==> config.mk <==
export PLATFORM = asap7
export DESIGN_NAME = bht_predictor
export DESIGN_NICKNAME = d
export VERILOG_FILES = /design/src/rtl/bht_predictor_pkg.sv /design/src/rtl/bht_predictor_table.sv /design/src/rtl/bht_predictor.sv
export SDC_FILE = /design/constraint.sdc
export NUM_CORES = 1
export LEC_CHECK = 0
export BUFFER_PORTS_ARGS = -buffer_cell BUFx2_ASAP7_75t_R
export CORE_ASPECT_RATIO = 1.75
export CORE_UTILIZATION = 65
export CORNER = BC
export CTS_CLUSTER_DIAMETER = 5
export DETAILED_ROUTE_END_ITERATION = 8
export PLACE_DENSITY_LB_ADDON = 0.15
export SETUP_SLACK_MARGIN = 40.0
export SLEW_MARGIN = 20
export SYNTH_ARGS = -nofsm -noshare
export SYNTH_HDL_FRONTEND = slang
export SYNTH_HIERARCHICAL = 1
export SYNTH_MINIMUM_KEEP_SIZE = 0
export SYNTH_SLANG_ARGS = --single-unit
==> constraint.sdc <==
# times in ps, capacitances in fF
create_clock -name clk -period 1020 [get_ports clk]
set_input_delay 51 -clock clk [delete_from_list [all_inputs] [get_ports clk]]
set_output_delay 51 -clock clk [all_outputs]
set_load 1 [all_outputs]
==> src/rtl/bht_predictor_pkg.sv <==
// Shared fetch-stage constants: RV32I opcodes, branch funct3 codes and BHT defaults.
package bht_predictor_pkg;

  localparam logic [6:0] OPCODE_BRANCH = 7'b1100011;
  localparam logic [6:0] OPCODE_JAL    = 7'b1101111;
  localparam logic [6:0] OPCODE_JALR   = 7'b1100111;

  localparam logic [2:0] FUNCT3_BEQ  = 3'b000;
  localparam logic [2:0] FUNCT3_BNE  = 3'b001;
  localparam logic [2:0] FUNCT3_BLT  = 3'b100;
  localparam logic [2:0] FUNCT3_BGE  = 3'b101;
  localparam logic [2:0] FUNCT3_BLTU = 3'b110;
  localparam logic [2:0] FUNCT3_BGEU = 3'b111;

  localparam logic [1:0] BHT_CNT_SNT = 2'b00;
  localparam logic [1:0] BHT_CNT_WNT = 2'b01;
  localparam logic [1:0] BHT_CNT_WT  = 2'b10;
  localparam logic [1:0] BHT_CNT_ST  = 2'b11;

  localparam int BHT_ENTRIES = 64;

endpackage

==> src/rtl/bht_predictor_table.sv <==
// Array of saturating direction counters with asynchronous reset to weakly-not-taken.
module bht_table
  import bht_predictor_pkg::*;
#(
  parameter int ENTRIES  = BHT_ENTRIES,
  parameter int CNT_BITS = 2,
  localparam int IDX_W   = $clog2(ENTRIES)
) (
  input  logic                clk,
  input  logic                reset_n,
  input  logic [IDX_W-1:0]    rd_idx,
  output logic [CNT_BITS-1:0] rd_cnt,
  input  logic                wr_en,
  input  logic [IDX_W-1:0]    wr_idx,
  input  logic                wr_taken
);

  localparam logic [CNT_BITS-1:0] CNT_WNT = CNT_BITS'((1 << (CNT_BITS - 1)) - 1);
  localparam logic [CNT_BITS-1:0] CNT_MAX = '1;

  logic [CNT_BITS-1:0] cnt_q [ENTRIES];

  always_ff @(posedge clk or negedge reset_n) begin
    if (!reset_n) begin
      for (int i = 0; i < ENTRIES; i++) cnt_q[i] <= CNT_WNT;
    end else if (wr_en) begin
      if (wr_taken && (cnt_q[wr_idx] != CNT_MAX))
        cnt_q[wr_idx] <= cnt_q[wr_idx] + 1'b1;
      else if (!wr_taken && (cnt_q[wr_idx] != '0))
        cnt_q[wr_idx] <= cnt_q[wr_idx] - 1'b1;
    end
  end

  // Read is the registered value: a same-edge write is not forwarded.
  assign rd_cnt = cnt_q[rd_idx];

endmodule

==> src/rtl/bht_predictor.sv <==
// Fetch-stage branch predictor: combinational decode/lookup/target, BHT trained from execute.
module bht_predictor
  import bht_predictor_pkg::*;
#(
  parameter int ENTRIES  = BHT_ENTRIES,
  parameter int CNT_BITS = 2,
  parameter int PERF_W   = 32
) (
  input  logic              clk,
  input  logic              reset_n,
  input  logic [31:0]       instruction_i,
  input  logic [31:0]       pc_i,
  output logic              br_pred_o,
  output logic [31:0]       new_pc_pred_o,
  input  logic              upd_valid_i,
  input  logic [31:0]       upd_pc_i,
  input  logic              upd_taken_i,
  input  logic              miss_pred_i,
  output logic [PERF_W-1:0] miss_count_o
);

  localparam int IDX_W = $clog2(ENTRIES);

  logic [6:0]          opcode;
  logic [2:0]          funct3;
  logic                is_cond;
  logic                is_jal;
  logic [31:0]         imm_b;
  logic [31:0]         imm_j;
  logic [IDX_W-1:0]    rd_idx;
  logic [IDX_W-1:0]    wr_idx;
  logic [CNT_BITS-1:0] rd_cnt;
  logic                cnt_unused;
  logic                upd_pc_unused;

  assign opcode = instruction_i[6:0];
  assign funct3 = instruction_i[14:12];

  always_comb begin
    is_cond = 1'b0;
    if (opcode == OPCODE_BRANCH) begin
      case (funct3)
        FUNCT3_BEQ, FUNCT3_BNE, FUNCT3_BLT,
        FUNCT3_BGE, FUNCT3_BLTU, FUNCT3_BGEU: is_cond = 1'b1;
        default:                              is_cond = 1'b0;
      endcase
    end
  end

  assign is_jal = (opcode == OPCODE_JAL);

  assign imm_b = {{19{instruction_i[31]}}, instruction_i[31], instruction_i[7],
                  instruction_i[30:25], instruction_i[11:8], 1'b0};
  assign imm_j = {{11{instruction_i[31]}}, instruction_i[31], instruction_i[19:12],
                  instruction_i[20], instruction_i[30:21], 1'b0};

  assign rd_idx = pc_i[IDX_W+1:2];
  assign wr_idx = upd_pc_i[IDX_W+1:2];

  // Only the counter MSB and the index bits of the update PC carry meaning here.
  assign cnt_unused    = ^rd_cnt;
  assign upd_pc_unused = ^{upd_pc_i[31:IDX_W+2], upd_pc_i[1:0]};

  bht_table #(
    .ENTRIES  (ENTRIES),
    .CNT_BITS (CNT_BITS)
  ) u_table (
    .clk      (clk),
    .reset_n  (reset_n),
    .rd_idx   (rd_idx),
    .rd_cnt   (rd_cnt),
    .wr_en    (upd_valid_i),
    .wr_idx   (wr_idx),
    .wr_taken (upd_taken_i)
  );

  always_comb begin
    br_pred_o     = 1'b0;
    new_pc_pred_o = pc_i + 32'd4;
    if (is_jal) begin
      br_pred_o     = 1'b1;
      new_pc_pred_o = pc_i + imm_j;
    end else if (is_cond && rd_cnt[CNT_BITS-1]) begin
      br_pred_o     = 1'b1;
      new_pc_pred_o = pc_i + imm_b;
    end
  end

  always_ff @(posedge clk or negedge reset_n) begin
    if (!reset_n)
      miss_count_o <= '0;
    else if (miss_pred_i && (miss_count_o != '1))
      miss_count_o <= miss_count_o + 1'b1;
  end

endmodule

==> out/results.txt <==
The post-route minimum period was 621.6 ps. The share of the cycle needed by the critical path after routing came out at 0.6094. Summing all non-filler instances in the final layout gives an area of 237.5 um2. The class of the tightest hold or removal check is input port to async pin. Measured along the x axis, the die boundary spans 15.90 um. The run gives 4257 um as the placed wire-length estimate.

Buffers added to address setup during post-CTS repair amount to 0. The worst setup path is launched from an input port. The logs give 160 for the clock sink total and 0 ps for the sum of negative setup slack.

The clock root buffer is BUFx8_ASAP7_75t_R. The power per standard cell area works out to 3840 nW/um2. The tools report the global routing usage summed across all routing layers as 0.1673.

The worst path arrival time is 571 ps. Including well taps, the total number of placed cells is 2074. In the routed design, unresolved DRC markers number 0.

The M3 wirelength from detailed routing was 3371 um. The run gives 0 as the number of diodes. The run finished with clean final reports.

Setup repair after global routing left no endpoint under its margin. The logs give 734 for the number of DRC violations after detailed-routing iteration 0 and 2.899 ps for the worst hold slack. The final design utilization came out at 0.7150. The initialized floorplan defines 89 standard-cell rows. The run gives 0 as the hold-fix buffer count after cts. The finished layout holds 2111 standard cells, fillers aside. The fraction of final layout cells sized beyond drive strength 1 is 0.3326, and the leakage power of the design is 139.7 nW. Headroom to the max-slew limit: 0.3455.

The die covers 418.6 um2. After detailed routing, the number of vias per cell comes to 8.645. For this run, the top clock speed supported by timing is 1609 MHz. For the total count of hold-check failures in the final report, the log shows 0. The worst setup path is captured at an output port.

Setup violations remaining at the end of the flow were counted as 0. On the final layout, the worst clock skew is 6.884 ps. The run gives 0 as the number of antenna-violating nets in the routed design. The number of gates resized after CTS was 0. At the end of routability-driven placement, the weighted congestion stood at 0.6410.

Largest net degree at the start of global routing: 116. The number of cells on the worst reg-to-reg path is 11. After detailed routing, the M4 layer carries 692 um of wire.

The total number of vias was 18249. Dividing the detail-routed wire length by the instance count gives 2.808 um. At the pin with the least slew margin, the transition time is 209.4 ps. The mapped netlist covers 219.8 um2. For this design the top-level I/O count stands at 166.

Summed over all layers, the routed wires come to 5928 um. The setup check on the worst reg-to-reg path leaves a slack of 560 ps. At the worst endpoint, the required time is 969 ps. The initial cell density of the core was 0.6618; the maximum fanout along the worst path was 40. The quantity of I/O buffers inserted on ports is 137, and the leftover overflow at the end of global routing is 0.

The clock passes through at most 2 buffers. The H-tree was split into 4 levels. The core region is 332.2 um2. The cell count after synthesis came out at 1750. The final number of max-transition violations came out at 0.

The number of global-route vias before repair came out at 16518. The area growth from synthesis to layout is 8.038%. TritonCTS built the clock tree. After clock tree synthesis, the clock-pin slew on the worst setup and hold paths is 11 ps. In this run the critical register-to-register path is launched from u_table/cnt_q[16].

The height of the chip was 26.33 um; the placement-stage worst setup slack was 422.2 ps. Total power for the finished layout comes to 912.0 uW. The critical path starts at pc_i[3]. A synthesized cell averages 0.1256 um2. For the number of warning messages in the yosys log, the log shows 33. In this run the critical register-to-register path is captured at u_table/cnt_q[103]. Once placement finished, the instance area stood at 229.2 um2. At the end of the flow, the number of nets in the layout was 2023.

After detailed routing, the wire length on M2 is 1558 um. First-pass GRT wire length: 8808 um. The first detailed-routing pass took 4 iterations. The logs give 17 for the number of clock buffers inserted by TritonCTS and 398.4 ps for the least setup slack across all paths after layout.

The tool flagged a number of max-cap violations equal to 0. The clock latency of the later-clocked register in the worst-skew pair was 62 ps. IR analysis of the VDD net gives a maximum drop of 1.978 mV. The critical path in this run is classified as input port to output port.
-- power breakdown --
part,internal [mW],switching [mW]
Combinational,0.147,0.163
Clock,0.176,0.111
Sequential,0.270,0.0450
Total,0.592,0.320
-- worst max-delay path by stage --
stage | endpoint
after floorplan | new_pc_pred_o[6]
after detailed placement | new_pc_pred_o[31]
after global routing | new_pc_pred_o[31]
after CTS | new_pc_pred_o[31]
after global placement | new_pc_pred_o[31]
final | new_pc_pred_o[31]
-- flip-flops by register name (all words and copies together) (netlist names) --
signal	flops
u_table/cnt_q	128
miss_count_o	32
-- layout make-up --
type                            count  area (um2)
Clock buffer                       22       6.094
Clock inverter                     10       1.108
Fill cell                        1797       94.68
Inverter                          166       7.305
Multi-Input combinational cell   1265       138.3
Sequential cell                   160       60.65
Tap cell                          178       5.190
Tie cell                          160       6.998
Timing Repair Buffer              150       11.85
-- layer usage --
metal  vias to the layer above  part of all wire  GRT usage
M6                           6           0.00051          0
M4                         229              0.12    0.03284
M2                        9942              0.26     0.3096
M5                          10             0.047    0.05813
M1                        6424                 -          -
M7                           -            0.0044   0.006085
M3                        1638              0.57     0.3975
-- worst max-delay path, cell delays in order --
cell and delay (ps):
BUFx2_ASAP7_75t_R 43, BUFx3_ASAP7_75t_R 47, OA211x2_ASAP7_75t_R 45, OR3x1_ASAP7_75t_R 22, OA211x2_ASAP7_75t_R 27, OR3x1_ASAP7_75t_R 23
OA211x2_ASAP7_75t_R 27, AO21x1_ASAP7_75t_R 17, OA211x2_ASAP7_75t_R 35, NAND2x1_ASAP7_75t_R 11, BUFx3_ASAP7_75t_R 33, AND3x1_ASAP7_75t_R 36
NAND2x1_ASAP7_75t_R 12, AND5x1_ASAP7_75t_R 20, OR5x1_ASAP7_75t_R 31, AOI21x1_ASAP7_75t_R 10, BUFx2_ASAP7_75t_R 16
-- placed cells by master, fill, tap and decap left out, drive strengths merged, types with 2 or more instances in the layout --
cell	count
INV	175
BUF	172
DFFASRHQN	160
TIEHI	160
AO21	108
NAND2	102
OR4	98
AND3	91
OA21	91
AND2	90
OR3	89
OAI21	70
OA211	68
XNOR2	59
AND4	57
XOR2	54
AOI21	48
NOR2	38
OR2	34
OA22	24
AND5	22
MAJ	20
AO32	14
AO221	14
AOI211	11
OAI22	11
AO22	10
OR5	9
OA31	7
NAND3	6
NOR3	4
AOI22	4
AOI221	3
AO33	2
FA	2
Note: power is estimated with default switching activity, not from simulation.
